Note: the PDK is modified. The flow below ran on IHP SG13G2 with a modified .lib file, in which the cells' delays, pin capacitances and power were randomly rescaled. The results are therefore not those of the original IHP SG13G2. The other PDK files (.lef, .gds, wire RC) are unchanged.

--- config.mk ---
export PLATFORM = ihp-sg13g2
export DESIGN_NAME = mixcol_addkey_serial
export DESIGN_NICKNAME = d
export VERILOG_FILES = /design/src/rtl/mixcol_addkey_serial.sv
export SDC_FILE = /design/constraint.sdc
export NUM_CORES = 1
export LEC_CHECK = 0
export ABC_AREA = 1
export BUFFER_PORTS_ARGS = -buffer_cell sg13g2_buf_2
export CORE_MARGIN = 20
export CORE_UTILIZATION = 61
export DETAILED_ROUTE_END_ITERATION = 6
export LIB_FILES = /design/modified/sg13g2_stdcell_typ_1p20V_25C.lib
export PLACE_DENSITY = 0.92
export SYNTH_ARGS = -nofsm -noshare
export SYNTH_HDL_FRONTEND = slang
export SYNTH_SLANG_ARGS = --single-unit
--- constraint.sdc ---
create_clock -name clk -period 4 [get_ports clk]
set_clock_uncertainty 0.05 [all_clocks]
set_input_delay 0 -clock clk [delete_from_list [all_inputs] [get_ports clk]]
set_output_delay 0 -clock clk [all_outputs]
set_load 0.03 [all_outputs]
--- src/rtl/mixcol_addkey_serial.sv ---
// Column-serial AES MixColumns + AddRoundKey: one column per clock, result held until accepted.
// Optional macro MIXCOL_LASTROUND_EN adds a last_round input that bypasses MixColumns.
module mixcol_addkey_serial (
   input  logic         clk,
   input  logic         rst_n,
   input  logic         in_valid,
   output logic         in_ready,
   input  logic [127:0] state_in,
   input  logic [127:0] key_in,
`ifdef MIXCOL_LASTROUND_EN
   input  logic         last_round,
`endif
   output logic         out_valid,
   input  logic         out_ready,
   output logic [127:0] state_out,
   output logic         busy
);

   typedef enum logic [1:0] {IDLE, RUN, DONE} fsm_t;

   fsm_t         fsm_reg;
   logic [127:0] data_reg;
   logic [127:0] key_reg;
   logic [1:0]   col_reg;
   logic         in_ready_reg;
   logic         out_valid_reg;
   logic         busy_reg;
   logic         bypass;

   logic [6:0]   col_base;
   logic [31:0]  col_data;
   logic [31:0]  col_key;
   logic [31:0]  col_mixed;
   logic [31:0]  col_next;
   logic [7:0]   col_byte [4];

   function automatic logic [7:0] xtime(input logic [7:0] b);
      return {b[6:0], 1'b0} ^ (b[7] ? 8'h1b : 8'h00);
   endfunction

`ifdef MIXCOL_LASTROUND_EN
   logic last_round_reg;
   assign bypass = last_round_reg;
`else
   assign bypass = 1'b0;
`endif

   assign col_base = {col_reg, 5'b00000};
   assign col_data = data_reg[col_base +: 32];
   assign col_key  = key_reg[col_base +: 32];

   // Row r output: 2*a[r] ^ 3*a[r+1] ^ a[r+2] ^ a[r+3], indices mod 4.
   genvar gi;
   generate
      for (gi = 0; gi < 4; gi++) begin : g_row
         assign col_byte[gi] = col_data[8*gi +: 8];
         assign col_mixed[8*gi +: 8] = xtime(col_byte[gi])
                                     ^ xtime(col_byte[(gi+1)%4]) ^ col_byte[(gi+1)%4]
                                     ^ col_byte[(gi+2)%4]
                                     ^ col_byte[(gi+3)%4];
      end
   endgenerate

   assign col_next  = (bypass ? col_data : col_mixed) ^ col_key;

   assign in_ready  = in_ready_reg;
   assign out_valid = out_valid_reg;
   assign busy      = busy_reg;
   assign state_out = data_reg;

   always_ff @(posedge clk or negedge rst_n) begin
      if (!rst_n) begin
         fsm_reg        <= IDLE;
         data_reg       <= '0;
         key_reg        <= '0;
         col_reg        <= 2'd0;
         in_ready_reg   <= 1'b1;
         out_valid_reg  <= 1'b0;
         busy_reg       <= 1'b0;
`ifdef MIXCOL_LASTROUND_EN
         last_round_reg <= 1'b0;
`endif
      end else begin
         case (fsm_reg)
            IDLE: begin
               if (in_valid) begin
                  data_reg       <= state_in;
                  key_reg        <= key_in;
                  col_reg        <= 2'd0;
                  fsm_reg        <= RUN;
                  in_ready_reg   <= 1'b0;
                  busy_reg       <= 1'b1;
`ifdef MIXCOL_LASTROUND_EN
                  last_round_reg <= last_round;
`endif
               end
            end
            RUN: begin
               data_reg[col_base +: 32] <= col_next;
               col_reg <= col_reg + 2'd1;
               if (col_reg == 2'd3) begin
                  fsm_reg       <= DONE;
                  out_valid_reg <= 1'b1;
               end
            end
            DONE: begin
               if (out_ready) begin
                  fsm_reg       <= IDLE;
                  out_valid_reg <= 1'b0;
                  busy_reg      <= 1'b0;
                  in_ready_reg  <= 1'b1;
               end
            end
            default: begin
               fsm_reg       <= IDLE;
               out_valid_reg <= 1'b0;
               busy_reg      <= 1'b0;
               in_ready_reg  <= 1'b1;
            end
         endcase
      end
   end

endmodule

--- ihp-sg13g2_excerpts/config.mk ---
# From ihp-sg13g2/config.mk (excerpt)
# The design's config.mk overrides what is set with ?=.
export DONT_USE_CELLS += \
sg13g2_lgcp_1 \
sg13g2_sighold \
sg13g2_slgcp_1 \
sg13g2_dfrbp_2
export IO_PLACER_V ?= Metal2
export IO_PLACER_H ?= Metal3
export CORE_MARGIN ?= 17.5
export PLACE_DENSITY ?= 0.65
export MIN_ROUTING_LAYER    ?= Metal2
export MAX_ROUTING_LAYER    ?= Metal5
--- ihp-sg13g2_excerpts/tech.lef ---
# From ihp-sg13g2/lef/sg13g2_tech.lef (excerpt)
LAYER Metal1
  TYPE ROUTING ;
  DIRECTION HORIZONTAL ;
  PITCH 0.42 ;
  WIDTH 0.16 ;
END Metal1
LAYER Metal2
  TYPE ROUTING ;
  DIRECTION VERTICAL ;
  PITCH 0.48 ;
  WIDTH 0.20 ;
END Metal2
LAYER Metal3
  TYPE ROUTING ;
  DIRECTION HORIZONTAL ;
  PITCH 0.42 ;
  WIDTH 0.20 ;
END Metal3
LAYER Metal4
  TYPE ROUTING ;
  DIRECTION VERTICAL ;
  PITCH 0.48 ;
  WIDTH 0.20 ;
END Metal4
LAYER Metal5
  TYPE ROUTING ;
  DIRECTION HORIZONTAL ;
  PITCH 0.42 ;
  WIDTH 0.20 ;
END Metal5
# From ihp-sg13g2/lef/sg13g2_stdcell.lef (excerpt)
SITE CoreSite
  CLASS CORE ;
  SIZE 0.48 BY 3.78 ;
END CoreSite
--- ihp-sg13g2_excerpts/setRC.tcl ---
# From ihp-sg13g2/setRC.tcl (excerpt)
# Resistance in kohm and capacitance in pF, per um of wire. Final timing uses extracted values instead.
set_layer_rc -layer Metal2 -resistance 2.53519E-03 -capacitance 1.69121E-04
set_layer_rc -layer Metal3 -resistance 1.54329E-03 -capacitance 1.82832E-04
set_layer_rc -layer Metal4 -resistance 6.31424E-04 -capacitance 1.66454E-04
set_layer_rc -layer Metal5 -resistance 6.84051E-04 -capacitance 8.57431E-05
set_wire_rc -signal -resistance 2.07259E-03 -capacitance 1.73072E-04
set_wire_rc -clock -resistance 2.48603E-03 -capacitance 1.44812E-04
--- ihp-sg13g2_excerpts/modified/cells.lib ---
/* modified .lib (not the original values) */
/* Excerpt of the modified library that the flow read. Cells: for some kinds of gate, the type with
   the most total area after synthesis of run 1. It also covers part of the worst setup path after
   synthesis of run 1. Some of that path's arcs have their delay table, with only the index points
   near the path's slews and loads. Further tables are examples, with their first few index points
   only. Other cells, attributes and tables are omitted. */
/* /design/modified/sg13g2_stdcell_typ_1p20V_25C.lib (modified) */
library (sg13g2_stdcell_typ_1p20V_25C) {
  delay_model : table_lookup;
  capacitive_load_unit (1,pf);
  leakage_power_unit : "1pW";
  time_unit : "1ns";
  voltage_unit : "1V";
  nom_voltage : 1.2;
  power_lut_template (POWER_7x7ds1) {
    variable_1 : input_transition_time;
    variable_2 : total_output_net_capacitance;
  }
  lu_table_template (TIMING_DELAY_7x7ds1) {
    variable_1 : input_net_transition;
    variable_2 : total_output_net_capacitance;
  }
  power_lut_template (passive_POWER_7x1ds1) {
    variable_1 : input_transition_time;
  }
  cell (sg13g2_a21o_1) {
    area : 12.7008;
    cell_leakage_power : 240.61;
    pin (X) {
      direction : "output";
      function : "((A1*A2)+B1)";
      timing () {
        related_pin : "A1";
        timing_sense : positive_unate;
        timing_type : combinational;
        cell_rise (TIMING_DELAY_7x7ds1) {
          index_1 ("0.0186, 0.0966");
          index_2 ("0.001, 0.0234, 0.039");
          values ( \
            "0.110653, 0.2075, 0.267798", \
            "0.159801, 0.256819, 0.317088" \
          );
        }
      }
    }
    pin (A1) {
      direction : "input";
      capacitance : 0.00353285;
      rise_capacitance : 0.00352297;
      fall_capacitance : 0.00354275;
    }
    pin (A2) {
      direction : "input";
      capacitance : 0.00364954;
      rise_capacitance : 0.00370681;
      fall_capacitance : 0.00359226;
    }
    pin (B1) {
      direction : "input";
      capacitance : 0.00342112;
      rise_capacitance : 0.00350475;
      fall_capacitance : 0.0033375;
    }
  }
  cell (sg13g2_and2_1) {
    area : 9.072;
    cell_leakage_power : 231.185;
    pin (X) {
      direction : "output";
      function : "(A*B)";
      timing () {
        related_pin : "A";
        timing_sense : positive_unate;
        timing_type : combinational;
        cell_rise (TIMING_DELAY_7x7ds1) {
          index_1 ("0.0186, 0.0966");
          index_2 ("0.001, 0.0234, 0.039");
          values ( \
            "0.104087, 0.212079, 0.280692", \
            "0.154625, 0.264145, 0.332639" \
          );
        }
      }
    }
    pin (A) {
      direction : "input";
      capacitance : 0.00226288;
      rise_capacitance : 0.00226449;
      fall_capacitance : 0.00226126;
    }
    pin (B) {
      direction : "input";
      capacitance : 0.00225715;
      rise_capacitance : 0.00230465;
      fall_capacitance : 0.00220964;
    }
  }
  cell (sg13g2_buf_16) {
    area : 45.36;
    pin (X) {
      direction : "output";
      function : "A";
      timing () {
        related_pin : "A";
        timing_sense : positive_unate;
        timing_type : combinational;
        cell_rise (TIMING_DELAY_7x7ds1) {
          index_1 ("0.0186, 0.0966, 0.174");
          index_2 ("0.001, 0.3744");
          values ( \
            "0.0749993, 0.174122", \
            "0.125437, 0.22616", \
            "0.158155, 0.261579" \
          );
        }
      }
    }
    pin (A) {
      direction : "input";
      capacitance : 0.0158564;
      rise_capacitance : 0.0161223;
      fall_capacitance : 0.0155905;
    }
  }
  cell (sg13g2_buf_8) {
    area : 23.5872;
    cell_leakage_power : 1482.36;
    pin (X) {
      direction : "output";
      function : "A";
    }
    pin (A) {
      direction : "input";
      capacitance : 0.00796618;
      rise_capacitance : 0.00809923;
      fall_capacitance : 0.00783313;
    }
  }
  cell (sg13g2_dfrbpq_1) {
    area : 48.9888;
    cell_leakage_power : 939.349;
    pin (Q) {
      direction : "output";
      function : "IQ";
      timing () {
        related_pin : "CLK";
        timing_sense : non_unate;
        timing_type : rising_edge;
        cell_rise (TIMING_DELAY_7x7ds1) {
          index_1 ("0.0186, 0.0966");
          index_2 ("0.001, 0.0234, 0.039");
          values ( \
            "0.132865, 0.188323, 0.225141", \
            "0.164801, 0.220747, 0.257664" \
          );
        }
      }
    }
    pin (CLK) {
      direction : "input";
      capacitance : 0.0026035;
      rise_capacitance : 0.00279119;
      fall_capacitance : 0.00238453;
      internal_power () {
        rise_power (passive_POWER_7x1ds1) {
          index_1 ("0.0186, 0.0966, 0.174");
          values ( \
            "0.010384, 0.0100209, 0.0100457" \
          );
        }
      }
    }
    pin (D) {
      direction : "input";
      capacitance : 0.00133444;
      rise_capacitance : 0.00132496;
      fall_capacitance : 0.00134394;
    }
    pin (RESET_B) {
      direction : "input";
      capacitance : 0.00478146;
      rise_capacitance : 0.00479079;
      fall_capacitance : 0.00477368;
    }
    ff (IQ,IQN) {
      clear : "RESET_B'";
      clocked_on : "CLK";
      next_state : "D";
    }
  }
  cell (sg13g2_inv_1) {
    area : 5.4432;
    cell_leakage_power : 102.065;
    pin (Y) {
      direction : "output";
      function : "!(A)";
    }
    pin (A) {
      direction : "input";
      capacitance : 0.00367034;
      rise_capacitance : 0.00373658;
      fall_capacitance : 0.00360411;
    }
  }
  cell (sg13g2_inv_8) {
    area : 18.144;
    pin (Y) {
      direction : "output";
      function : "!(A)";
      timing () {
        related_pin : "A";
        timing_sense : negative_unate;
        timing_type : combinational;
        cell_fall (TIMING_DELAY_7x7ds1) {
          index_1 ("0.0186, 0.0966");
          index_2 ("0.001, 0.1872, 0.312");
          values ( \
            "0.0181683, 0.0824384, 0.122146", \
            "0.0354367, 0.13439, 0.177748" \
          );
        }
      }
    }
    pin (A) {
      direction : "input";
      capacitance : 0.0287369;
      rise_capacitance : 0.0292507;
      fall_capacitance : 0.0282231;
    }
  }
  cell (sg13g2_mux2_1) {
    area : 18.144;
    cell_leakage_power : 283.29;
    pin (X) {
      direction : "output";
      function : "(!S*A0)+(S*A1)";
      timing () {
        related_pin : "A0";
        timing_sense : positive_unate;
        timing_type : combinational;
        cell_rise (TIMING_DELAY_7x7ds1) {
          index_1 ("0.0186, 0.0966");
          index_2 ("0.001, 0.0234, 0.039");
          values ( \
            "0.0940926, 0.1782, 0.231068", \
            "0.136389, 0.220893, 0.273875" \
          );
        }
      }
      internal_power () {
        related_pin : "S";
        rise_power (POWER_7x7ds1) {
          index_1 ("0.0186, 0.0966, 0.174");
          index_2 ("0.001, 0.0234, 0.039");
          values ( \
            "0.00608144, 0.00633644, 0.00635486", \
            "0.00602024, 0.00626231, 0.00630144", \
            "0.00599933, 0.00619397, 0.00623524" \
          );
        }
      }
    }
    pin (A0) {
      direction : "input";
      capacitance : 0.00244688;
      rise_capacitance : 0.00248425;
      fall_capacitance : 0.00240951;
    }
    pin (A1) {
      direction : "input";
      capacitance : 0.00253846;
      rise_capacitance : 0.00257567;
      fall_capacitance : 0.00250124;
    }
    pin (S) {
      direction : "input";
      capacitance : 0.00444427;
      rise_capacitance : 0.004485;
      fall_capacitance : 0.00440355;
    }
  }
  cell (sg13g2_nand2_1) {
    area : 7.2576;
    cell_leakage_power : 99.9321;
    pin (Y) {
      direction : "output";
      function : "!(A*B)";
      internal_power () {
        related_pin : "B";
        rise_power (POWER_7x7ds1) {
          index_1 ("0.0186, 0.0966");
          index_2 ("0.001, 0.0234, 0.039");
          values ( \
            "0.00143861, 0.00154742, 0.00152922", \
            "0.00132611, 0.00144703, 0.00145086" \
          );
        }
      }
    }
    pin (A) {
      direction : "input";
      capacitance : 0.0032611;
      rise_capacitance : 0.00330823;
      fall_capacitance : 0.00321397;
    }
    pin (B) {
      direction : "input";
      capacitance : 0.00336528;
      rise_capacitance : 0.00349851;
      fall_capacitance : 0.00323203;
    }
  }
  cell (sg13g2_nand2b_1) {
    area : 9.072;
    pin (Y) {
      direction : "output";
      function : "!(!A_N*B)";
      timing () {
        related_pin : "B";
        timing_sense : negative_unate;
        timing_type : combinational;
        cell_rise (TIMING_DELAY_7x7ds1) {
          index_1 ("0.0186, 0.0966, 0.174");
          index_2 ("0.001, 0.0234, 0.039");
          values ( \
            "0.0238026, 0.0823434, 0.121859", \
            "0.0476287, 0.121783, 0.162281", \
            "0.0602176, 0.153316, 0.198333" \
          );
        }
      }
    }
    pin (A_N) {
      direction : "input";
      capacitance : 0.00253366;
      rise_capacitance : 0.00256747;
      fall_capacitance : 0.00249985;
    }
    pin (B) {
      direction : "input";
      capacitance : 0.00341867;
      rise_capacitance : 0.00355239;
      fall_capacitance : 0.00328496;
    }
  }
  cell (sg13g2_nand3_1) {
    area : 9.072;
    pin (Y) {
      direction : "output";
      function : "!(A*B*C)";
      timing () {
        related_pin : "B";
        timing_sense : negative_unate;
        timing_type : combinational;
        cell_fall (TIMING_DELAY_7x7ds1) {
          index_1 ("0.0186, 0.0966");
          index_2 ("0.001, 0.0234");
          values ( \
            "0.0485165, 0.171665", \
            "0.0721638, 0.202989" \
          );
        }
      }
    }
    pin (A) {
      direction : "input";
      capacitance : 0.00325414;
      rise_capacitance : 0.00329479;
      fall_capacitance : 0.00321349;
    }
    pin (B) {
      direction : "input";
      capacitance : 0.00340072;
      rise_capacitance : 0.00351985;
      fall_capacitance : 0.0032816;
    }
    pin (C) {
      direction : "input";
      capacitance : 0.00336646;
      rise_capacitance : 0.00350328;
      fall_capacitance : 0.00322964;
    }
  }
  cell (sg13g2_nor2_2) {
    area : 10.8864;
    cell_leakage_power : 333.381;
    pin (Y) {
      direction : "output";
      function : "!(A+B)";
      timing () {
        related_pin : "A";
        timing_sense : negative_unate;
        timing_type : combinational;
        cell_rise (TIMING_DELAY_7x7ds1) {
          index_1 ("0.0186, 0.0966");
          index_2 ("0.001, 0.0234");
          values ( \
            "0.0618495, 0.166739", \
            "0.0984831, 0.21493" \
          );
        }
      }
    }
    pin (A) {
      direction : "input";
      capacitance : 0.00725415;
      rise_capacitance : 0.007197;
      fall_capacitance : 0.0073113;
    }
    pin (B) {
      direction : "input";
      capacitance : 0.0070054;
      rise_capacitance : 0.0071889;
      fall_capacitance : 0.00682189;
    }
  }
  cell (sg13g2_o21ai_1) {
    area : 9.072;
    cell_leakage_power : 154.501;
    pin (Y) {
      direction : "output";
      function : "!((A1+A2)*B1)";
      timing () {
        related_pin : "A1";
        timing_sense : negative_unate;
        timing_type : combinational;
        cell_rise (TIMING_DELAY_7x7ds1) {
          index_1 ("0.0186, 0.0966, 0.174");
          index_2 ("0.001, 0.0234");
          values ( \
            "0.0862255, 0.288479", \
            "0.122999, 0.330281", \
            "0.14691, 0.366057" \
          );
        }
      }
    }
    pin (A1) {
      direction : "input";
      capacitance : 0.00418072;
      rise_capacitance : 0.00429558;
      fall_capacitance : 0.00406586;
    }
    pin (A2) {
      direction : "input";
      capacitance : 0.00414234;
      rise_capacitance : 0.00437415;
      fall_capacitance : 0.00391054;
    }
    pin (B1) {
      direction : "input";
      capacitance : 0.00397994;
      rise_capacitance : 0.00409153;
      fall_capacitance : 0.00386835;
    }
  }
  cell (sg13g2_or2_1) {
    area : 9.072;
    cell_leakage_power : 250.471;
    pin (X) {
      direction : "output";
      function : "(A+B)";
      timing () {
        related_pin : "A";
        timing_sense : positive_unate;
        timing_type : combinational;
        cell_rise (TIMING_DELAY_7x7ds1) {
          index_1 ("0.0186, 0.0966, 0.174");
          index_2 ("0.001, 0.0234");
          values ( \
            "0.0535484, 0.116224", \
            "0.0888539, 0.152027", \
            "0.111622, 0.175621" \
          );
        }
      }
    }
    pin (A) {
      direction : "input";
      capacitance : 0.00212313;
      rise_capacitance : 0.002115;
      fall_capacitance : 0.00213124;
    }
    pin (B) {
      direction : "input";
      capacitance : 0.00197552;
      rise_capacitance : 0.00202011;
      fall_capacitance : 0.00193093;
    }
  }
  cell (sg13g2_xnor2_1) {
    area : 14.5152;
    cell_leakage_power : 247.354;
    pin (Y) {
      direction : "output";
      function : "!(A^B)";
    }
    pin (A) {
      direction : "input";
      capacitance : 0.00612775;
      rise_capacitance : 0.00616393;
      fall_capacitance : 0.00609157;
    }
    pin (B) {
      direction : "input";
      capacitance : 0.00554626;
      rise_capacitance : 0.00556947;
      fall_capacitance : 0.00552304;
    }
  }
  cell (sg13g2_xor2_1) {
    area : 14.5152;
    pin (X) {
      direction : "output";
      function : "(A^B)";
      timing () {
        related_pin : "B";
        timing_sense : non_unate;
        timing_type : combinational;
        cell_rise (TIMING_DELAY_7x7ds1) {
          index_1 ("0.0186, 0.0966, 0.174");
          index_2 ("0.001, 0.0234");
          values ( \
            "0.0806147, 0.292987", \
            "0.122733, 0.344477", \
            "0.146825, 0.387907" \
          );
        }
      }
    }
    pin (A) {
      direction : "input";
      capacitance : 0.00626234;
      rise_capacitance : 0.00633688;
      fall_capacitance : 0.0061878;
    }
    pin (B) {
      direction : "input";
      capacitance : 0.00559781;
      rise_capacitance : 0.00568628;
      fall_capacitance : 0.00550935;
    }
  }
}
# results with the modified .lib
[After elaboration in Yosys (flattened, before gate mapping)]
Cells that the tools add are included.
Storage, ports and cells
  bits in registers: 263
  latch bits: 0
  bits in writable memories: 0
  bits in read-only memories: 0
  logic and storage cells: 70
  memories: 0
Operators by class
  $add $sub $neg: 2
  $mul: 0
  divide/modulo/power cells: 0
  $lt $le $gt $ge: 0
  equality and inequality tests: 6
  shifts and indexed selects: 4
  muxes and demuxes: 21
  bitwise gates (word level): 23
  reduce and logical (&&, ||, !) cells: 7
Operators with widths (number)
  $pmux 128 s2: 1
  $shiftx 128x8->32: 2
  $bwmux 128: 1
  $mux 128: 1
  $shift 32x9->128 const A: 1
  $shiftx 32x9->128: 1
  $xor 8x8->8: 16
  $xor 32x32->32: 1
  $xor 8x5->8: 4
  $mux 5: 4
  $neg 7->9: 1
  $pmux 1 s3: 3
  $reduce_and 3->1: 3
  $mux 2: 4
  $ne 2x2->1 const B: 3
  $pmux 2 s3: 1
  $mux 1: 5
  $eq 2x2->1 const B: 2
  $pmux 2 s2: 1
  $reduce_and 2->1: 2
  $add 2x1->2 const B: 1
  $eq 2x1->1 const B: 1
  $logic_not 2->1: 1
  $not 1->1: 2
  $reduce_bool 2->1: 1

[Depth between registers and ports, before layout]
Gate-level depths: netlist of run 1.
  depth after elaboration: 11
  gate-level depth with buffers: 21
  depth with buffers taken out: 17

[Worst setup path after synthesis of run 1]
Ideal clock, no wire load.
  path kind: reg-to-reg
  start point: register col_reg[0]
  end point: register data_reg[15], in the netlist state_out[15]
  data arrival time: 1.544 ns
  data required time: 3.850 ns
  setup slack: 2.306 ns
  cell stages (with the launch flop): 17
  path through: dfrbpq_1 -> buf_16 -> inv_8 -> nand2_2 -> buf_16 -> inv_8 -> buf_16 -> nand2_2 -> nand3_1 -> buf_8 -> buf_16 -> xor2_1 -> nand2_2 -> nand3_1 -> buf_8 -> nand3_1 -> nand2b_1
On the way
  cells in the longest elaborated chain, start to end: 11
Ends and longest elaborated chain
  from (decl): RTL line 24  | logic [1:0] col_reg;
  from (signal assigned): RTL line 100  | col_reg <= col_reg + 2'd1;
  $shiftx 128x8->32: RTL line 49  | assign col_data = data_reg[col_base +: 32];
  $mux 5: RTL line 38  | return {b[6:0], 1'b0} ^ (b[7] ? 8'h1b : 8'h00);
  $xor 8x5->8: RTL line 38
  $xor 8x8->8 (2 in series): RTL line 58  | ^ xtime(col_byte[(gi+1)%4]) ^ col_byte[(gi+1)%4]
  $xor 8x8->8: RTL line 59  | ^ col_byte[(gi+2)%4]
  $xor 8x8->8: RTL line 60  | ^ col_byte[(gi+3)%4];
  $xor 32x32->32: RTL line 64  | assign col_next = (bypass ? col_data : col_mixed) ^ col_key;
  $shiftx 32x9->128: RTL line 99  | data_reg[col_base +: 32] <= col_next;
  $bwmux 128 *: RTL line 99
  $pmux 128 s2 *: RTL line 84  | case (fsm_reg)
  to (signal assigned): RTL line 87  | data_reg <= state_in;
  to (signal, indexed assignment): RTL line 99
  to (decl): RTL line 22  | logic [127:0] data_reg;
Every way passes the cells marked *; elsewhere a longest branch is shown, timed or not.
A chain may end at the register's enable or synchronous reset.

[Final worst setup path of run 1]
  start point: register col_reg[0]
  end point: register data_reg[52], in the netlist state_out[52]
Same word-level chain as after synthesis.

[The excerpt's cells in the synthesized netlist of run 1]
Cells by type
  dfrbpq_1: number 263, area of all instances 12884.1 sq um
  nand2_1: number 711, area of all instances 5160.2 sq um
  nand3_1: number 265, area of all instances 2404.1 sq um
  mux2_1: number 128, area of all instances 2322.4 sq um
  nand2b_1: number 236, area of all instances 2141.0 sq um
  o21ai_1: number 161, area of all instances 1460.6 sq um
  inv_1: number 221, area of all instances 1202.9 sq um
  buf_8: number 29, area of all instances 684.0 sq um
  buf_16: number 14, area of all instances 635.0 sq um
  a21o_1: number 16, area of all instances 203.2 sq um
  xnor2_1: number 14, area of all instances 203.2 sq um
  inv_8: number 4, area of all instances 72.6 sq um
  xor2_1: number 3, area of all instances 43.5 sq um
  or2_1: number 3, area of all instances 27.2 sq um
  nor2_2: number 2, area of all instances 21.8 sq um
  and2_1: number 1, area of all instances 9.1 sq um
  other types (11): number 169, area of all instances 1709.2 sq um
  total: number 2240, area of all instances 31184.1 sq um

[Cell delays on the worst setup path before layout of run 1]
Ideal clock, no wire load.
Start of the path
  path kind: reg-to-reg
  clock arrival at the launching flip-flop: 0.0000 ns
Arcs
  dfrbpq_1: pins CLK to Q, edge in and out rise to rise, input transition 0.0000 ns, fanout 1, load capacitance 0.0161 pF, cell delay 0.1626 ns, arrival at the output 0.1626 ns
  buf_16: pins A to X, edge in and out rise to rise, input transition 0.0639 ns, fanout 9, load capacitance 0.0779 pF, cell delay 0.1249 ns, arrival at the output 0.2875 ns
  inv_8: pins A to Y, edge in and out rise to fall, input transition 0.0469 ns, fanout 2, load capacitance 0.0218 pF, cell delay 0.0330 ns, arrival at the output 0.3205 ns
  nand2_2: pins A to Y, edge in and out fall to rise, input transition 0.0221 ns, fanout 1, load capacitance 0.0161 pF, cell delay 0.0396 ns, arrival at the output 0.3601 ns
  buf_16: pins A to X, edge in and out rise to rise, input transition 0.0421 ns, fanout 6, load capacitance 0.0629 pF, cell delay 0.1067 ns, arrival at the output 0.4668 ns
  inv_8: pins A to Y, edge in and out rise to fall, input transition 0.0408 ns, fanout 2, load capacitance 0.0312 pF, cell delay 0.0351 ns, arrival at the output 0.5019 ns
  buf_16: pins A to X, edge in and out fall to fall, input transition 0.0249 ns, fanout 10, load capacitance 0.0351 pF, cell delay 0.0968 ns, arrival at the output 0.5987 ns
  nand2_2: pins A to Y, edge in and out fall to rise, input transition 0.0305 ns, fanout 1, load capacitance 0.0035 pF, cell delay 0.0246 ns, arrival at the output 0.6233 ns
  nand3_1: pins C to Y, edge in and out rise to fall, input transition 0.0344 ns, fanout 1, load capacitance 0.0078 pF, cell delay 0.0946 ns, arrival at the output 0.7180 ns
  buf_8: pins A to X, edge in and out fall to fall, input transition 0.0829 ns, fanout 2, load capacitance 0.0227 pF, cell delay 0.1359 ns, arrival at the output 0.8539 ns
  buf_16: pins A to X, edge in and out fall to fall, input transition 0.0352 ns, fanout 10, load capacitance 0.0397 pF, cell delay 0.1044 ns, arrival at the output 0.9583 ns
  xor2_1: pins B to X, edge in and out fall to rise, input transition 0.0321 ns, fanout 3, load capacitance 0.0162 pF, cell delay 0.2329 ns, arrival at the output 1.1912 ns
  nand2_2: pins A to Y, edge in and out rise to fall, input transition 0.2577 ns, fanout 2, load capacitance 0.0065 pF, cell delay 0.0810 ns, arrival at the output 1.2722 ns
  nand3_1: pins C to Y, edge in and out fall to rise, input transition 0.0620 ns, fanout 1, load capacitance 0.0081 pF, cell delay 0.0647 ns, arrival at the output 1.3368 ns
  buf_8: pins A to X, edge in and out rise to rise, input transition 0.0545 ns, fanout 4, load capacitance 0.0141 pF, cell delay 0.1051 ns, arrival at the output 1.4420 ns
  nand3_1: pins B to Y, edge in and out rise to fall, input transition 0.0300 ns, fanout 1, load capacitance 0.0033 pF, cell delay 0.0646 ns, arrival at the output 1.5066 ns
  nand2b_1: pins B to Y, edge in and out fall to rise, input transition 0.0612 ns, fanout 1, load capacitance 0.0013 pF, cell delay 0.0378 ns, arrival at the output 1.5444 ns
End of the path
  data arrival time: 1.5444 ns
  data required time: 3.8499 ns
  setup slack: 2.3055 ns

# results with the modified .lib
==> results_dict.tcl, run 1 <==
set metrics [dict create \
    maximum_number_of_pins_on_one_net_before_global_route_repair 9 \
    final-seq-area_um2 12900 \
    critical_path.n_buffers_inverters 5 \
    report.final.hold_viol_count 0 \
    post_cts_resized 0 \
    area.growth.synth_to_final_pct 28.2 \
    timing.critical_path.mode_cell "nand2_1" \
    multiInputGateArea_um2 14500 \
    syn_nets 2500 \
    nNetsFinal 3229 \
    worstPathArrival_ns 3.43 \
    global_route_total_overflow 0 \
    drv_cap 0 \
    outcome "finished clean" \
    worst_path_max_fanout 8 \
    unrepaired_setup_endpoints_after_global_routing "no" \
    dieArea_um2 70800 \
    yosys-top-cells-area "dfrbpq_1 (41%), nand2_1 (17%), nand3_1 (7.7%), mux2_1 (7.4%), nand2b_1 (6.9%)" \
    max_freq_mhz 319 \
    cp.required_ns 4.29 \
    yosys_reg_bits 263 \
    floorplan.core_area_um2 50300 \
    yosys_warnings 1 \
    initial_antenna_violation_count 0 \
    drt_first_iter_violations 2394 \
    worst_setup_hold_path_clk_slew_ns 0.04 \
    critPathTopFamily "buffers and inverters" \
    time_the_final_worst_path_needs_with_i_o_delays_and_setup_ns 3.14 \
    final.period_utilization_pct 78.5 \
    first_global_vias 18500 \
    area_share_of_the_largest_cell_type_after_synthesis_pct 41.3 \
    maxSlewViolCount 0 \
    drc 0 \
    critical_path_max_stage_delay_ns 0.35 \
    routed_via_density 6.77 \
    avgSynthCellArea_um2 13.9 \
    clk_path_buf_depth 3 \
    drive_above_1_share_pct 17.2 \
    synthDominantAreaCellType "dfrbpq_1" \
    cts-root-buf "buf_8" \
    synthesis.area_um2 31200 \
    worstMarginPinSlew_ns 0.477 \
    most_common_cell_in_the_synthesized_netlist "nand2_1" \
    dieHeight_um 266 \
    dieWidth_um 266 \
    startpoint_class_of_the_critical_path "flop" \
    floorplan.rows 59 \
    crit_chain "buf_1, buf_1, buf_1, buf_1, nand2_1, nand3_1, nand3_1, inv_2, nand2_1, nand2_1, nand2_1, nand2_1, or2_1, nand2_1, nand2_1, nand2b_1" \
    synthFlopType "dfrbpq_1" \
    path_class "flop to flop" \
    detailroute.via_count 20100 \
    finalSetupViolCount 0 \
    htreeDepth 3 \
    worstHoldPathType "input pin to asynchronous set/reset pin" \
    nWellTaps 0 \
    slew_headroom_pct 81.0 \
    worst_skew_pair.late_latency_ns 0.44 \
    drt_pre_antenna_iters 7 \
    io_buffers 390 \
    cts_tree "built" \
    num_antenna_cells 0 \
    global_route_usage_sum_pct 19.6 \
    floorplan.initialDensity_pct 62.0 \
    hpwl_um 71000 \
    io_pins 391 \
    tritoncts.num_buffers 42 \
    ys_types 27 \
    fillerInstances 1792 \
    setup-tns-final_ns 0 \
    cpMaxStageDelayCell "nand3_1" \
    detail-route-antenna-nets 0 \
    worstSetupEndpointType "flop" \
    grt_first_pass_wirelength_um 154000 \
    synth_sequential_area_ratio_pct 41.3 \
    synth_cells 2240 \
    drt-wirelength-per-cell_um 36.4 \
    number_of_max_fanout_violations_in_the_final_report 0 \
    sinks_on_the_clock_net 263 \
    gp_routability_congestion 0.603 \
    postRouteWirelength_um 108000 \
    ys_top_cells_by_count "nand2_1 (711), nand3_1 (265), dfrbpq_1 (263)" \
]
==> cell usage in the layout (no fill, tap or decap) <==
cell	count
nand2_1	711
buf_2	394
nand3_1	265
dfrbpq_1	263
dlygate4sd3_1	258
nand2b_1	236
inv_1	221
buf_1	180
o21ai_1	161
mux2_1	128
buf_16	40
nand2_2	34
inv_2	17
a21o_1	16
xnor2_1	14
buf_8	9
nand2b_2	7
inv_8	4
inv_4	3
xor2_1	3
or2_1	3
nand3b_1	2
nor2_2	2
nand4_1	1
nor3_2	1
and2_1	1
a21oi_1	1
==> kinds of logic after synthesis <==
kind of cell	after synthesis	share of synthesized area [%]
AND/OR/NAND/NOR	1263	33.0
flip-flops	263	41.3
XOR/XNOR	17	0.791
AO/OA/AOI/OAI	178	5.36
buffers and inverters	391	12.1
multiplexers	128	7.45
==> timing repair <==
item                                    CTS  global route
endpoints found under the hold margin   260             0
hold buffers                            258             0
endpoints found under the setup margin    0             0
setup buffers                             0             0
==> cell type report <==
class | count | share of cell area, %
Multi-Input combinational cell | 1586 | 36.4
Sequential cell | 263 | 32.2
Timing Repair Buffer | 831 | 22.7
Clock buffer | 50 | 5.09
Inverter | 245 | 3.58
==> worst paths after layout <==
path | startpoint | endpoint | slack [ns] | depth (start not counted)
worst max-delay path | col_reg[0]$_DFFE_PN0P_ | state_out[52]$_DFFE_PN0P_ | 0.86 | 16
worst min-delay path | rst_n | key_reg[20]$_DFFE_PN0P_ | 0.09 | 2
worst max register to register | col_reg[0]$_DFFE_PN0P_ | state_out[52]$_DFFE_PN0P_ | 0.86 | 16
worst min register to register | busy$_DFFE_PN0P_ | busy$_DFFE_PN0P_ | 0.25 | 2
max in group asynchronous | rst_n | key_reg[0]$_DFFE_PN0P_ | 2.50 | 5
min in group clk | key_in[102] | key_reg[102]$_DFFE_PN0P_ | 0.24 | 3
==> worst register-to-register path, stage delays in order, from the launching register on <==
cell	delay (ns)
dfrbpq_1	0.30
buf_1	0.27
buf_1	0.33
buf_1	0.33
buf_1	0.33
nand2_1	0.15
nand3_1	0.09
nand3_1	0.35
inv_2	0.17
nand2_1	0.07
nand2_1	0.08
nand2_1	0.07
nand2_1	0.05
or2_1	0.07
nand2_1	0.15
nand2_1	0.11
nand2b_1	0.07
==> metrics by stage <==
stage	worst slack [ns]	hold WS (ns)	area, um2	cells	utilization [%]
CTS	1.09	0.0764	40000	2975	79.4
global route	0.695	0.109	40000	2975	79.4
floorplan	2.31	0.0325	31200	2240	-
finish	0.861	0.0943	40000	2975	79.4
global placement	1.26	0.156	33700	2667	67.0
detailed placement	1.14	0.161	33700	2667	67.0
==> layer usage <==
metal	GRT usage [%]	wire (um)	up-vias
Metal4	4.75	17400	62
Metal2	48.6	46500	9426
Metal1	-	-	8698
Metal3	27.8	43900	1945
Metal5	0.00492	354	-
Power of run 1 is left out: the tool's default activity adds up to more than one toggle a clock period on the data nets, which glitch-free logic cannot reach.
==> inputs of run 2 (changes only) <==
--- a/config.mk
+++ b/config.mk
@@ -5,13 +5,13 @@
 export SDC_FILE = /design/constraint.sdc
 export NUM_CORES = 1
 export LEC_CHECK = 0
-export ABC_AREA = 1
+export ABC_AREA = 0
 export BUFFER_PORTS_ARGS = -buffer_cell sg13g2_buf_2
 export CORE_MARGIN = 20
-export CORE_UTILIZATION = 61
+export CORE_UTILIZATION = 54
 export DETAILED_ROUTE_END_ITERATION = 6
 export LIB_FILES = /design/modified/sg13g2_stdcell_typ_1p20V_25C.lib
-export PLACE_DENSITY = 0.92
+export PLACE_DENSITY = 0.87
 export SYNTH_ARGS = -nofsm -noshare
 export SYNTH_HDL_FRONTEND = slang
 export SYNTH_SLANG_ARGS = --single-unit
==> constraint.sdc (replaced) <==
create_clock -name clk -period 2.99 [get_ports clk]
set_clock_uncertainty 0.05 [all_clocks]
set_input_delay 0 -clock clk [delete_from_list [all_inputs] [get_ports clk]]
set_output_delay 0 -clock clk [all_outputs]
set_load 0.03 [all_outputs]
# results with the modified .lib
==> results_dict.tcl, run 2 <==
set metrics [dict create \
    synth_sequential_area_ratio_pct 54.3 \
    floorplan.core_area_um2 42700 \
    layout_setup_ws_ns -0.0180 \
    finalSetupViolCount 3 \
    final_design_area_no_fill_um2 34400 \
    reg2regPathDepth 9 \
    io_buffers 390 \
    violations_in_the_final_reports "negative setup slack" \
    drt-wirelength-per-cell_um 49.0 \
    worst_skew_pair.late_latency_ns 0.44 \
    floorplan.initialDensity_pct 55.5 \
    grt_first_pass_wirelength_um 122000 \
    syn_nets 1273 \
    area.growth.synth_to_final_pct 44.9 \
    slew_headroom_pct 77.3 \
    yosys-top-cells-area "dfrbpq_1 (54%), mux4_1 (10%), mux2_1 (9.8%), xnor2_1 (6.2%), a22oi_1 (4.2%)" \
    htreeDepth 3 \
    dieWidth_um 250 \
    ys_types 24 \
    initial_antenna_violation_count 1 \
    io_pins 391 \
    dieArea_um2 62300 \
    floorplan.rows 54 \
    postRouteWirelength_um 90000 \
    sinks_on_the_clock_net 263 \
    tritoncts.num_buffers 42 \
    drt_first_iter_violations 1701 \
    startpoint_class_of_the_critical_path "flop" \
    worst_path_max_fanout 8 \
    worstHoldPathType "input pin to flop" \
    dieHeight_um 250 \
    detailroute.wirelength.metal3_um 35900 \
    max_freq_mhz 332 \
    synthFlopType "dfrbpq_1" \
    routed_via_density 7.52 \
    yosys_warnings 1 \
    time_the_final_worst_path_needs_with_i_o_delays_and_setup_ns 3.01 \
    worst_setup_hold_path_clk_slew_ns 0.04 \
    final.period_utilization_pct 101 \
    synth_cells 1013 \
    synthDominantAreaCellType "dfrbpq_1" \
    drt_pre_antenna_iters 5 \
    global_route_usage_sum_pct 18.1 \
    most_common_cell_in_the_synthesized_netlist "dfrbpq_1" \
    maximum_number_of_pins_on_one_net_before_global_route_repair 9 \
    outcome "complete, but fails checks" \
    global_route_total_overflow 0 \
    area_share_of_the_largest_cell_type_after_synthesis_pct 54.3 \
    clk_path_buf_depth 3 \
    place_area_um2 27800 \
    detailroute.via_count 13800 \
    layout_common_cells "buf_2 (430), dfrbpq_1 (263), dlygate4sd3_1 (259), buf_1 (167), mux2_1 (128)" \
    cts_tree "built" \
    ys_top_cells_by_count "dfrbpq_1 (263), mux2_1 (128), xnor2_1 (102)" \
    drc 0 \
    drv_cap 0 \
    maxSlewViolCount 0 \
    detail-route-antenna-nets 0 \
    worstPathArrival_ns 3.26 \
    nWellTaps 0 \
    metal4WireLength_um 13000 \
    synthesis.area_um2 23700 \
    cts-root-buf "buf_8" \
    hpwl_um 55900 \
    yosys_reg_bits 263 \
    worstMarginPinSlew_ns 0.569 \
    wl_metal2_um 40800 \
    path_class "flop to flop" \
    worstSetupEndpointType "flop" \
    cp.required_ns 3.24 \
    nNetsFinal 2088 \
    min_path_cells 4 \
    report.final.hold_viol_count 0 \
    drive_above_1_share_pct 26.3 \
    first_global_vias 13100 \
    gp_routability_congestion 0.604 \
    avgSynthCellArea_um2 23.4 \
    layout.cells.most_common "buf_2" \
    number_of_max_fanout_violations_in_the_final_report 0 \
]
-- run 2: cell types whose count changed in the layout (fill, tap and decap cells not counted), moves of 34 or more --
cell / before / now
a21oi_1: 1 / 38
a22oi_1: 0 / 91
buf_2: 394 / 430
inv_1: 221 / 35
mux4_1: 0 / 64
nand2_1: 711 / 9
nand2_2: 34 / 0
nand2b_1: 236 / 4
nand3_1: 265 / 0
o21ai_1: 161 / 99
xnor2_1: 14 / 102
xor2_1: 3 / 39
-- run 2: worst paths after layout --
path	startpoint	end	slack [ns]
min in group asynchronous	rst_n	key_reg[64]$_DFFE_PN0P_	0.34
worst max-delay path	col_reg[0]$_DFFE_PN0P_	state_out[91]$_DFFE_PN0P_	-0.02
worst min register to register	out_valid$_DFFE_PN0P_	out_valid$_DFFE_PN0P_	0.21
worst min-delay path	state_in[99]	state_out[99]$_DFFE_PN0P_	0.08
worst max register to register	col_reg[0]$_DFFE_PN0P_	state_out[91]$_DFFE_PN0P_	-0.02
max in group asynchronous	rst_n	state_out[60]$_DFFE_PN0P_	1.24
-- run 2: layout make-up --
type / instances / area (um2)
flip-flops and latches: 263 / 12900
fillers: 1296 / 8360
multi-input cells: 628 / 9840
inverters: 35 / 191
clock buffers: 50 / 2040
repair buffers: 858 / 9400
diodes: 1 / 5.44
-- run 2: timing repair --
| item | CTS | global route |
|---|---|---|
| endpoints found under the hold margin | 264 | 0 |
| setup endpoints to repair | 2 | 63 |
| setup buffers | 4 | 35 |
| hold buffers | 259 | 0 |
| gates resized for setup | 0 | 4 |
| pin swaps | 2 | 15 |
-- run 2: layer usage --
metal   vias up  share of wire [%]  GRT usage [%]
Metal1     5677                  -              -
Metal2     6694                 45           44.5
Metal3     1357                 40           25.4
Metal4       71                 14           5.36
Metal5        -               0.33         0.0670
-- run 2: cell families (layout without fill, tap and decap cells) --
| group | Yosys count | after routing | share of synthesized area, % |
|---|---|---|---|
| other | 0 | 1 | 0 |
| flip-flops | 263 | 263 | 54.3 |
| multiplexers | 192 | 192 | 20.1 |
| AO/OA/AOI/OAI | 263 | 263 | 11.5 |
| XOR/XNOR | 141 | 141 | 8.63 |
| AND/OR/NAND/NOR | 32 | 32 | 1.25 |
| buffers and inverters | 122 | 943 | 4.17 |
-- run 2: per-stage QoR --
stage / utilization (%) / TNS [ns] / setup slack (ns) / std cells / hold WS (ns)
3_3_place_gp: 65.0 / 0 / 0.0240 / 1486 / 0.166
6_report: 80.4 / -0.0290 / -0.0180 / 1835 / 0.0823
4_1_cts: 79.7 / 0 / 0.0773 / 1799 / 0.0301
3_5_place_dp: 65.0 / -0.0176 / -0.0176 / 1486 / 0.166
5_1_grt: 80.4 / -0.419 / -0.114 / 1835 / 0.0935
2_1_floorplan: - / 0 / 0.886 / 1013 / 0.0325
-- run 2: critical path, cell delays in order (launching register included) --
cell,delay [ns]
dfrbpq_1,0.30
buf_8,0.22
buf_1,0.25
mux4_1,0.46
xor2_1,0.51
xor2_1,0.35
xnor2_1,0.24
buf_2,0.22
buf_1,0.14
a21oi_1,0.13
Power of run 2 is left out for the same reason.
==> inputs of run 3 (changes only) <==
--- a/config.mk
+++ b/config.mk
@@ -12,6 +12,7 @@
 export DETAILED_ROUTE_END_ITERATION = 6
 export LIB_FILES = /design/modified/sg13g2_stdcell_typ_1p20V_25C.lib
 export PLACE_DENSITY = 0.87
+export SKIP_CTS_REPAIR_TIMING = 1
 export SYNTH_ARGS = -nofsm -noshare
 export SYNTH_HDL_FRONTEND = slang
 export SYNTH_SLANG_ARGS = --single-unit
==> constraint.sdc (replaced) <==
create_clock -name clk -period 3.1 [get_ports clk]
set_clock_uncertainty 0.05 [all_clocks]
set_input_delay 0.465 -clock clk [delete_from_list [all_inputs] [get_ports clk]]
set_output_delay 0.465 -clock clk [all_outputs]
set_load 0.03 [all_outputs]
# results with the modified .lib
==> results_dict.tcl, run 3 (synthesis results as in run 2) <==
set metrics [dict create \
    setup-tns-final_ns -0.0376 \
    drc 0 \
    wl_metal2_um 31600 \
    worst_setup_hold_path_clk_slew_ns 0.04 \
    detailroute.via_count 11500 \
    finalNonFillerCells 1583 \
    worst_skew_pair.late_latency_ns 0.43 \
    nNetsFinal 1837 \
    placedCellCount 1501 \
    tritoncts.num_buffers 42 \
    fillerInstances 1699 \
    max_freq_mhz 319 \
    io_buffers 390 \
    highest_signal_layer "Metal5" \
    violations_in_the_final_reports "negative setup slack" \
    gp_routability_congestion 0.585 \
    startpoint_class_of_the_critical_path "flop" \
    clk_path_buf_depth 3 \
    maxSlewViolCount 0 \
    dieArea_um2 62300 \
    r2r-start "col_reg[0]$_DFFE_PN0P_" \
    num_antenna_cells 0 \
    cpMaxStageDelayCell "xnor2_1" \
    layout_common_cells "buf_2 (422), dfrbpq_1 (263), buf_1 (175), mux2_1 (128), xnor2_1 (102)" \
    critPathLaunch "col_reg[0]$_DFFE_PN0P_" \
    critical_path_cell_count 9 \
    hpwl_um 56400 \
    postRouteWirelength_um 70200 \
    grt_first_pass_wirelength_um 96300 \
    metal4WireLength_um 5340 \
    finalSetupViolCount 1 \
    drv_cap 0 \
    worstMarginPinSlew_ns 0.622 \
    sinks_on_the_clock_net 263 \
    time_the_final_worst_path_needs_with_i_o_delays_and_setup_ns 3.14 \
    cts-root-buf "buf_8" \
    floorplan.core_area_um2 42700 \
    final.period_utilization_pct 101 \
    initial_antenna_violation_count 0 \
    reg2reg_setup_slack_ns -0.04 \
    floorplan.initialDensity_pct 55.5 \
    dieHeight_um 250 \
    first_global_vias 11200 \
    layout_setup_ws_ns -0.0376 \
    drt_first_iter_violations 945 \
    global_route_usage_sum_pct 14.1 \
    worstHoldPathType "flop to flop" \
    worstReg2RegEnd "state_out[67]$_DFFE_PN0P_" \
    dieWidth_um 250 \
    cts_tree "built" \
    htreeDepth 3 \
    critical_path_max_stage_delay_ns 0.53 \
    drt-wirelength-per-cell_um 44.4 \
    area.growth.synth_to_final_pct 27.8 \
    number_of_max_fanout_violations_in_the_final_report 0 \
    cp.required_ns 3.33 \
    critical_path.n_buffers_inverters 4 \
    io_pins 391 \
    worst_path_max_fanout 8 \
    layout.cells.most_common "buf_2" \
    detail-route-antenna-nets 0 \
    min_path_cells 2 \
    crit_chain "buf_8, buf_2, buf_2, buf_1, mux4_1, xor2_1, xnor2_1, xnor2_1, a221oi_1" \
    maximum_number_of_pins_on_one_net_before_global_route_repair 9 \
    reg2regPathDepth 9 \
    holdCritStartpoint "out_valid$_DFFE_PN0P_" \
    critPathTopFamily "XOR/XNOR gates" \
    path_class "flop to flop" \
    detailroute.wirelength.metal3_um 33100 \
    routed_via_density 7.24 \
    nWellTaps 0 \
    slew_headroom_pct 75.2 \
    timing.hold.worst_endpoint "out_valid$_DFFE_PN0P_" \
    worstPathArrival_ns 3.37 \
    outcome "complete, but fails checks" \
    global_route_total_overflow 0 \
    drt_pre_antenna_iters 5 \
    drive_above_1_share_pct 30.4 \
    worstSetupEndpointType "flop" \
    report.final.hold_viol_count 0 \
    floorplan.rows 54 \
]
run 3: worst max-delay path by stage:
stage / end / slack [ns]
after global routing: state_out[67]$_DFFE_PN0P_ / -0.06
after floorplan: state_out[81]$_DFFE_PN0P_ / 1.0
after detailed placement: state_out[93]$_DFFE_PN0P_ / -0.31
after CTS: state_out[93]$_DFFE_PN0P_ / -0.28
final: state_out[67]$_DFFE_PN0P_ / -0.04
after global placement: state_out[93]$_DFFE_PN0P_ / 0.14
run 3: cell type report:
class / count / area, um2 / area share, %
Clock buffer: 50 / 2040 / 6.72
Inverter: 35 / 191 / 0.629
Multi-Input combinational cell: 628 / 9840 / 32.5
Sequential cell: 263 / 12900 / 42.5
Timing Repair Buffer: 607 / 5350 / 17.7
run 3: through the flow:
step	worst slack (ns)	cell area, um2	util [%]	hold WS [ns]
5_1_grt	-0.0649	30300	70.9	0.169
3_3_place_gp	0.140	27900	65.4	0.190
3_5_place_dp	-0.312	28000	65.4	0.198
2_1_floorplan	0.996	23700	-	0.237
6_report	-0.0376	30300	70.9	0.195
4_1_cts	-0.284	30000	70.2	0.183
run 3: layer usage:
layer   GRT usage (%)  vias up
Metal1              -     5178
Metal2           32.4     5519
Metal3           23.7      744
Metal4           1.08       24
Metal5         0.0503        -
run 3: worst min-delay path, stage by stage, from the launching register on:
cell	delay [ns]
dfrbpq_1	0.15
nand2_1	0.03
nand2_1	0.04
Power of run 3 is left out for the same reason.
